==> config.mk <==
export PLATFORM = ihp-sg13g2
export DESIGN_NAME = led_seq
export DESIGN_NICKNAME = d
export VERILOG_FILES = /design/src/rtl/led_seq_pkg.sv /design/src/rtl/led_seq_prescaler.sv /design/src/rtl/led_seq.sv
export SDC_FILE = /design/constraint.sdc
export NUM_CORES = 1
export LEC_CHECK = 0
export ABC_AREA = 0
export ABC_CLOCK_PERIOD_IN_PS = 2200
export BUFFER_PORTS_ARGS = -buffer_cell sg13g2_buf_2
export CAP_MARGIN = 20
export CORE_ASPECT_RATIO = 1.4
export CORE_MARGIN = 18
export CORE_UTILIZATION = 50
export DETAILED_ROUTE_END_ITERATION = 16
export HOLD_SLACK_MARGIN = 0.05
export PLACE_DENSITY = 0.72
export SYNTH_ARGS = -nofsm -noshare
export SYNTH_HDL_FRONTEND = slang
export SYNTH_SLANG_ARGS = --single-unit
==> constraint.sdc <==
create_clock -name clk -period 2.2 [get_ports clk]
set_input_delay 0.11 -clock clk [delete_from_list [all_inputs] [get_ports clk]]
set_output_delay 0.11 -clock clk [all_outputs]
set_load 0.005 [all_outputs]
==> src/rtl/led_seq_pkg.sv <==
// Shared types and constants for the LED pattern sequencer.
// Optional BOUNCE support is selected with the LED_SEQ_BOUNCE_EN macro.
package led_seq_pkg;

  typedef enum logic [1:0] {
    ModeLeft   = 2'd0,
    ModeRight  = 2'd1,
    ModeBounce = 2'd2,
    ModeFill   = 2'd3
  } led_mode_e;

  // Pattern shown out of reset: only LED 0 lit.
  localparam logic [63:0] LedResetPat = 64'h1;

  // Width of the position index; never narrower than one bit.
  function automatic int unsigned pos_bits(input int unsigned width);
    return (width > 1) ? $clog2(width) : 1;
  endfunction

endpackage

==> src/rtl/led_seq_prescaler.sv <==
// Enable-gated step prescaler: emits a one-cycle tick every tick_div+1 enabled cycles.
// Shared by the LED sequencer and other timed status blocks.
module led_seq_prescaler #(
  parameter int unsigned DIV_W = 24
) (
  input  logic             clk,
  input  logic             rst,
  input  logic             en,
  input  logic [DIV_W-1:0] tick_div,
  output logic             tick_o
);

  logic [DIV_W-1:0] cnt_q, cnt_d;

  // >= rather than == so a period shortened below the running count fires at once.
  assign tick_o = en && (cnt_q >= tick_div);

  always_comb begin
    cnt_d = cnt_q;
    if (tick_o) begin
      cnt_d = '0;
    end else if (en) begin
      cnt_d = cnt_q + DIV_W'(1);
    end
  end

  always_ff @(posedge clk or posedge rst) begin
    if (rst) begin
      cnt_q <= '0;
    end else begin
      cnt_q <= cnt_d;
    end
  end

endmodule

==> src/rtl/led_seq.sv <==
// Parametrised LED pattern sequencer: LEFT, RIGHT, BOUNCE and FILL runs with step/wrap strobes.
// BOUNCE and the direction register exist only when LED_SEQ_BOUNCE_EN is defined.
module led_seq
  import led_seq_pkg::*;
#(
  parameter int unsigned WIDTH = 8,
  parameter int unsigned DIV_W = 24
) (
  input  logic             clk,
  input  logic             rst,
  input  logic             en,
  input  logic [1:0]       mode,
  input  logic [DIV_W-1:0] tick_div,
  output logic [WIDTH-1:0] led_o,
  output logic             step_o,
  output logic             wrap_o
);

  localparam int unsigned PW     = pos_bits(WIDTH);
  localparam logic [PW-1:0] PosMax = PW'(WIDTH - 1);
  localparam logic [PW-1:0] PosOne = PW'(1);

  logic            tick;
  logic [PW-1:0]   pos_q, pos_d;
  logic [WIDTH-1:0] led_d;
  logic            wrap_d;
  logic            pos_legal;
  led_mode_e       mode_e;
`ifdef LED_SEQ_BOUNCE_EN
  logic            dir_q, dir_d;
`endif

  led_seq_prescaler #(
    .DIV_W (DIV_W)
  ) u_prescaler (
    .clk      (clk),
    .rst      (rst),
    .en       (en),
    .tick_div (tick_div),
    .tick_o   (tick)
  );

  assign pos_legal = ({1'b0, pos_q} <= {1'b0, PosMax});

  always_comb begin
    mode_e = led_mode_e'(mode);
`ifndef LED_SEQ_BOUNCE_EN
    if (mode_e == ModeBounce) begin
      mode_e = ModeLeft;
    end
`endif
    pos_d  = pos_q;
    wrap_d = 1'b0;
    led_d  = led_o;
`ifdef LED_SEQ_BOUNCE_EN
    dir_d  = dir_q;
`endif
    if (tick) begin
      if (WIDTH == 1) begin
        // Single LED: every step is a full cycle of the sequence.
        pos_d  = '0;
        wrap_d = 1'b1;
`ifdef LED_SEQ_BOUNCE_EN
        if (mode_e == ModeRight) begin
          dir_d = 1'b1;
        end else if (mode_e != ModeBounce) begin
          dir_d = 1'b0;
        end
`endif
      end else if (!pos_legal) begin
        pos_d = '0;
      end else begin
        unique case (mode_e)
          ModeRight: begin
            if (pos_q == '0) begin
              pos_d  = PosMax;
              wrap_d = 1'b1;
            end else begin
              pos_d = pos_q - PosOne;
            end
`ifdef LED_SEQ_BOUNCE_EN
            dir_d = 1'b1;
`endif
          end
`ifdef LED_SEQ_BOUNCE_EN
          ModeBounce: begin
            if (!dir_q) begin
              if (pos_q == PosMax) begin
                pos_d = pos_q - PosOne;
                dir_d = 1'b1;
              end else begin
                pos_d = pos_q + PosOne;
              end
            end else begin
              if (pos_q == '0) begin
                pos_d  = pos_q + PosOne;
                dir_d  = 1'b0;
                wrap_d = 1'b1;
              end else begin
                pos_d = pos_q - PosOne;
              end
            end
            // Two LEDs simply alternate; the return to LED 0 marks the wrap.
            if (WIDTH == 2) begin
              wrap_d = (pos_q == PosMax);
            end
          end
`endif
          default: begin
            if (pos_q == PosMax) begin
              pos_d  = '0;
              wrap_d = 1'b1;
            end else begin
              pos_d = pos_q + PosOne;
            end
`ifdef LED_SEQ_BOUNCE_EN
            dir_d = 1'b0;
`endif
          end
        endcase
      end
      for (int i = 0; i < WIDTH; i++) begin
        led_d[i] = (mode_e == ModeFill) ? (PW'(i) <= pos_d) : (PW'(i) == pos_d);
      end
    end
  end

  always_ff @(posedge clk or posedge rst) begin
    if (rst) begin
      pos_q  <= '0;
      led_o  <= LedResetPat[WIDTH-1:0];
      step_o <= 1'b0;
      wrap_o <= 1'b0;
    end else begin
      pos_q  <= pos_d;
      led_o  <= led_d;
      step_o <= tick;
      wrap_o <= wrap_d;
    end
  end

`ifdef LED_SEQ_BOUNCE_EN
  always_ff @(posedge clk or posedge rst) begin
    if (rst) begin
      dir_q <= 1'b0;
    end else begin
      dir_q <= dir_d;
    end
  end
`endif

endmodule
==> flow_summary.ini, run 1 <==
[die]
core_area_um2 = 9900
tap_cells = 0
num_rows = 31
die_h_um = 155
die_w_um = 121
dieArea_um2 = 18800
ios = 39
start_util_pct = 51.3

[yosys]
syn_area_um2 = 5080
syn_avg_cell_area_um2 = 13.9
synthDominantCellAreaShare_pct = 35.7
syn_inst = 366
synth_seq_area_share_pct = 35.7
yosysWarnings = 1
syn-num-nets = 395
yosys.area.top_type = dfrbpq_1
synthTopCellsByArea = dfrbpq_1 (36%), nand2b_1 (6.1%), a21oi_1 (4.6%)
ys_ff_latch = 37
synth_cell_types = 31

[finish]
antenna_cells = 0
finalNetCount = 452
stdcell_count = 424
final_area_um2 = 5600
area_growth_pct = 10.3
fillers = 566
drive_above_1_share_pct = 12.3

[setup_path]
slowest_delay_ns = 0.39
worst_ep_required_time_ns = 2.31
cp.arrival_ns = 2.02
path_cells = nand2b_1 -> nand4_1 -> or3_1 -> and4_1 -> a221oi_1 -> buf_2 -> buf_1 -> mux2_1 -> nand4_1
start_kind = register
crit_slowest_cell = a221oi_1
crit_type = reg -> reg
worst_path_most_repeated_cell = nand4_1
worst_setup_path_end_kind = register
crit_buf_inv = 2
path_max_fanout = 7
crit_family = simple AND/OR/NAND/NOR gates

[drt]
wl_per_cell_um = 23.5
dr_total_vias = 2710
via_per_inst = 6.39
dr.first_iter.drc_count = 139
wirelength_um = 9950
first_pass_iters = 4
drc_errors = 0
ant_nets = 0

[clock_network]
holdBufCountCts = 0
clkTransAtPathRegs_ns = 0.04
clk_latency_ns = 0.23
cts_num_sinks = 37
cts-buffers-inserted = 9
htreeDepth = 3
cts_resized = 0
post-cts-setup-buffers = 0
root_buffer = buf_4
cts_max_path_buffers = 2
cts_tree = done

[power_and_ir_drop]
power_frac_seq_pct = 64.0
switching_share_pct = 21.5
p_int_mw = 1.22
cellLeakagePower_nw = 292
pwr-share-comb_pct = 16.1
power.switching_uw = 335
clkPwrFrac_pct = 19.9
ir_drop_uv = 2010
power.density_nw_per_um2 = 278

[place]
dpl.cell_count = 412
placed_area_um2 = 5450
io_buffers = 38
dpl.hpwl_um = 7930
gp_congestion = 0.472

[timing]
fin_crit_ns = 1.91
grt_setup_unrepaired = no
tns_ns = 0
holdWs_ns = 0.242
relSlewSlack_pct = 81.8
hold_viol_final = 0
tightest_slew_ns = 0.456
fin_crit_sh_pct = 87.0
worst_clock_skew_ns = 0.00668
setup_viol = 0
drv_fanout = 0
fmax_mhz = 522
slew_violations = 0

[grt]
grt_remaining_overflow = 0
grt_pass1_wl_um = 16000
antenna_found_initial = 0
track_usage_pct = 7.54
grt_max_degree = 9
grt_pass1_vias = 2669

[outcome]
outcome = finished, final reports clean

[job]
maxCapViolCount = 0

[hold_path]
hold_path_class = in -> reg
## worst reg2reg max path: cells and delay by family (launching register included)
kind	cells	stage delay, ns
compound gates	1	0.39
buf+inv	2	0.44
flops	1	0.22
mux	1	0.21
simple gates	5	0.54
## per-layer routing
layer	GRT usage, %	routed length (µm)
Metal2	21.0	5840
Metal3	10.2	3840
Metal4	0	258
Metal5	0	9
## cell usage after synthesis, drive strengths merged
master  instances
a21o            4
a22oi           3
o21ai          24
and2           10
nand3          26
xor2            7
nand2b         34
nand2          20
dfrbpq         37
nand4          15
xnor2          14
nor2           17
and3            5
or2             1
or3             6
nor3           12
and4            2
inv            20
a21oi          26
or4             5
buf            24
mux2            9
nand3b          4
nor4           11
a221oi         11
nor2b          19
## worst paths after layout
kind / start / end / slack, ns / cells after the start
setup / recovery: u_prescaler.cnt_q[5] / led_o[3] / 0.29 / 9
hold / removal: en / led_o[0] / 0.24 / 4
setup reg to reg: u_prescaler.cnt_q[5] / led_o[3] / 0.29 / 9
hold reg to reg: u_prescaler.cnt_q[6] / u_prescaler.cnt_q[6] / 0.33 / 2
max in group asynchronous: rst / u_prescaler.cnt_q[8] / 1.33 / 5
min in group asynchronous: rst / u_prescaler.cnt_q[23] / 0.26 / 2
## registers in the layout (all words and copies together), names as in the netlist
signal,flops
pos_q,3
step_o,1
led_o,8
wrap_o,1
u_prescaler.cnt_q,24
## power by group through the flow
stage                     Sequential, mW  Combinational, mW  Clock (mW)
after global placement              1.01              0.244           0
final                              0.998              0.252       0.310
after global routing                1.00              0.281       0.345
after floorplan                    0.998              0.181           0
after CTS                          0.997              0.251       0.318
after detailed placement            1.01              0.250           0
## area by class of cell
class	instances	area [µm²]	area share [%]
multi-input cells	285	2950	52.7
flip-flops and latches	37	1810	32.4
repair buffers	70	581	10.4
clock buffers	9	131	2.33
inverters	20	109	1.94
clock inverters	3	16.3	0.292
## stage by stage
step | total power, mW | utilization [%] | setup WS (ns)
after floorplan | 1.18 | - | 0.752
after global placement | 1.25 | 55.1 | 0.370
after detailed placement | 1.26 | 55.1 | 0.284
after CTS | 1.57 | 56.6 | 0.272
after global routing | 1.63 | 56.6 | 0.0565
final | 1.56 | 56.6 | 0.286
## kinds of logic after synthesis
group / share of synthesized area (%)
AOI/OAI and AO/OA: 13.7
xor gates and xnor gates: 6.00
muxes: 3.22
and+or+nand+nor: 35.2
buffers and inverters: 6.15
DFF: 35.7
## layout by cell type (no fill, tap or decap), drive strengths merged
master  instances
buf            79
dfrbpq         37
nand2b         34
a21oi          26
nand3          26
o21ai          24
inv            23
nand2          20
nor2b          19
nor2           17
nand4          15
xnor2          14
nor3           12
a221oi         11
nor4           11
and2           10
mux2            9
xor2            7
or3             6
and3            5
or4             5
a21o            4
nand3b          4
a22oi           3
and4            2
or2             1
Power figures use the tool's default switching activity.
==> inputs of run 2 (changes only) <==
--- a/config.mk
+++ b/config.mk
@@ -6,7 +6,7 @@
 export NUM_CORES = 1
 export LEC_CHECK = 0
 export ABC_AREA = 0
-export ABC_CLOCK_PERIOD_IN_PS = 2200
+export ABC_CLOCK_PERIOD_IN_PS = 1800
 export BUFFER_PORTS_ARGS = -buffer_cell sg13g2_buf_2
 export CAP_MARGIN = 20
 export CORE_ASPECT_RATIO = 1.4
==> constraint.sdc (replaced) <==
create_clock -name clk -period 1.8 [get_ports clk]
set_input_delay 0.09 -clock clk [delete_from_list [all_inputs] [get_ports clk]]
set_output_delay 0.09 -clock clk [all_outputs]
set_load 0.005 [all_outputs]
==> flow_summary.ini, run 2 (synthesis gave the netlist of run 1 again) <==
[outcome]
outcome = finished, final reports clean

[die]
num_rows = 31
die_h_um = 155
core_area_um2 = 9900
tap_cells = 0
start_util_pct = 51.3
ios = 39
dieArea_um2 = 18800
die_w_um = 121

[drt]
wirelength_metal2_um = 6160
wl_per_cell_um = 24.0
via_per_inst = 6.50
wirelength_um = 10300
dr.first_iter.drc_count = 267
route.metal3.wl_um = 4010
dr_total_vias = 2809
ant_nets = 0
wl_metal4_um = 170
drc_errors = 0
first_pass_iters = 4

[timing]
relSlewSlack_pct = 88.4
drv_fanout = 0
fin_crit_sh_pct = 93.2
holdWs_ns = 0.182
tns_ns = 0
worst_clock_skew_ns = 0.00387
slew_violations = 0
hold_viol_final = 0
grt_setup_unrepaired = no
tightest_slew_ns = 0.290
fin_crit_ns = 1.68
fmax_mhz = 596
setup_viol = 0

[finish]
final_cell_mix = buf_2 (42), dfrbpq_1 (37), buf_1 (36)
reg_top3 = u_prescaler.cnt_q x24, led_o x8, pos_q x3
largest_reg_flops = 24
layout.cells.most_common = buf_2
top_register = u_prescaler.cnt_q
antenna_cells = 0
area_growth_pct = 11.5
finalNetCount = 460
drive_above_1_share_pct = 12.5

[clock_network]
cts-buffers-inserted = 9
htreeDepth = 3
holdBufCountCts = 0
clkTransAtPathRegs_ns = 0.04
cts_num_sinks = 37
cts_resized = 0
clk_latency_ns = 0.23
cts_max_path_buffers = 2
post-cts-setup-buffers = 0
cts_tree = done
root_buffer = buf_4

[power_and_ir_drop]
clkPwrFrac_pct = 20.0
power.density_nw_per_um2 = 339
p_int_mw = 1.50
ir_drop_uv = 3610
switching_share_pct = 22.0
cellLeakagePower_nw = 284
power.switching_uw = 423
power_frac_seq_pct = 63.6
pwr-share-comb_pct = 16.4

[grt]
grt_remaining_overflow = 0
grt_max_degree = 9
track_usage_pct = 7.99
grt_pass1_wl_um = 17200
grt_pass1_vias = 2755
antenna_found_initial = 0

[job]
maxCapViolCount = 0

[place]
dpl.hpwl_um = 8250
gp_congestion = 0.486
io_buffers = 38

[hold_path]
hold_path_class = in -> reg

[setup_path]
crit_type = reg -> reg
path_max_fanout = 8
cp.arrival_ns = 1.77
start_kind = register
worst_ep_required_time_ns = 1.90
worst_setup_path_end_kind = register
## run 2: changes by cell type in the layout (fill, tap and decap cells not counted), sizes merged
cell and delta:
buf +8
## run 2: final cells by class
cell class              instances  area [µm²]
fillers                       592        4240
flip-flops and latches         37        1810
clock buffers                   9         131
repair buffers                 78         642
multi-input cells             285        2950
clock inverters                 3        16.3
inverters                      20         109
## run 2: stage by stage
step / area, µm² / util, % / std cells / power (mW) / setup WS (ns)
finish: 5660 / 57.2 / 432 / 1.92 / 0.123
global route: 5660 / 57.2 / 432 / 2.01 / 0.00247
CTS: 5660 / 57.2 / 432 / 1.93 / 0.108
detailed placement: 5510 / 55.7 / 420 / 1.54 / 0.121
global placement: 5510 / 55.7 / 420 / 1.53 / 0.196
floorplan: 5080 / - / 366 / 1.44 / 0.352
## run 2: routing by layer
| metal | up-vias | GRT usage [%] | share of wire, % |
|---|---|---|---|
| Metal5 | - | 0 | 0.087 |
| Metal4 | 4 | 0 | 1.6 |
| Metal3 | 51 | 10.7 | 39 |
| Metal2 | 1301 | 22.5 | 60 |
| Metal1 | 1453 | - | - |
## run 2: worst paths after layout
kind / start / depth (start not counted) / to / slack (ns)
max: u_prescaler.cnt_q[13] / 8 / u_prescaler.cnt_q[12] / 0.12
min: en / 4 / u_prescaler.cnt_q[0] / 0.18
max reg2reg: u_prescaler.cnt_q[13] / 8 / u_prescaler.cnt_q[12] / 0.12
min reg2reg: u_prescaler.cnt_q[14] / 2 / u_prescaler.cnt_q[14] / 0.33
max in group asynchronous: rst / 4 / u_prescaler.cnt_q[15] / 1.08
min in group asynchronous: rst / 2 / led_o[3] / 0.24
## run 2: power by group through the flow
stage	Combinational [mW]	Sequential [mW]	Clock, mW
floorplan	0.222	1.22	0
global placement	0.302	1.23	0
detailed placement	0.311	1.23	0
CTS	0.312	1.22	0.392
global route	0.357	1.23	0.426
finish	0.315	1.22	0.384
## run 2: critical path: stages, from the launching register on
cell and delay, ns:
dfrbpq_1 0.25, xnor2_1 0.12, nand4_1 0.15, nor4_1 0.19, and4_1 0.19, a221oi_1 0.11, buf_2 0.16, nor3_2 0.25
nor4_1 0.12
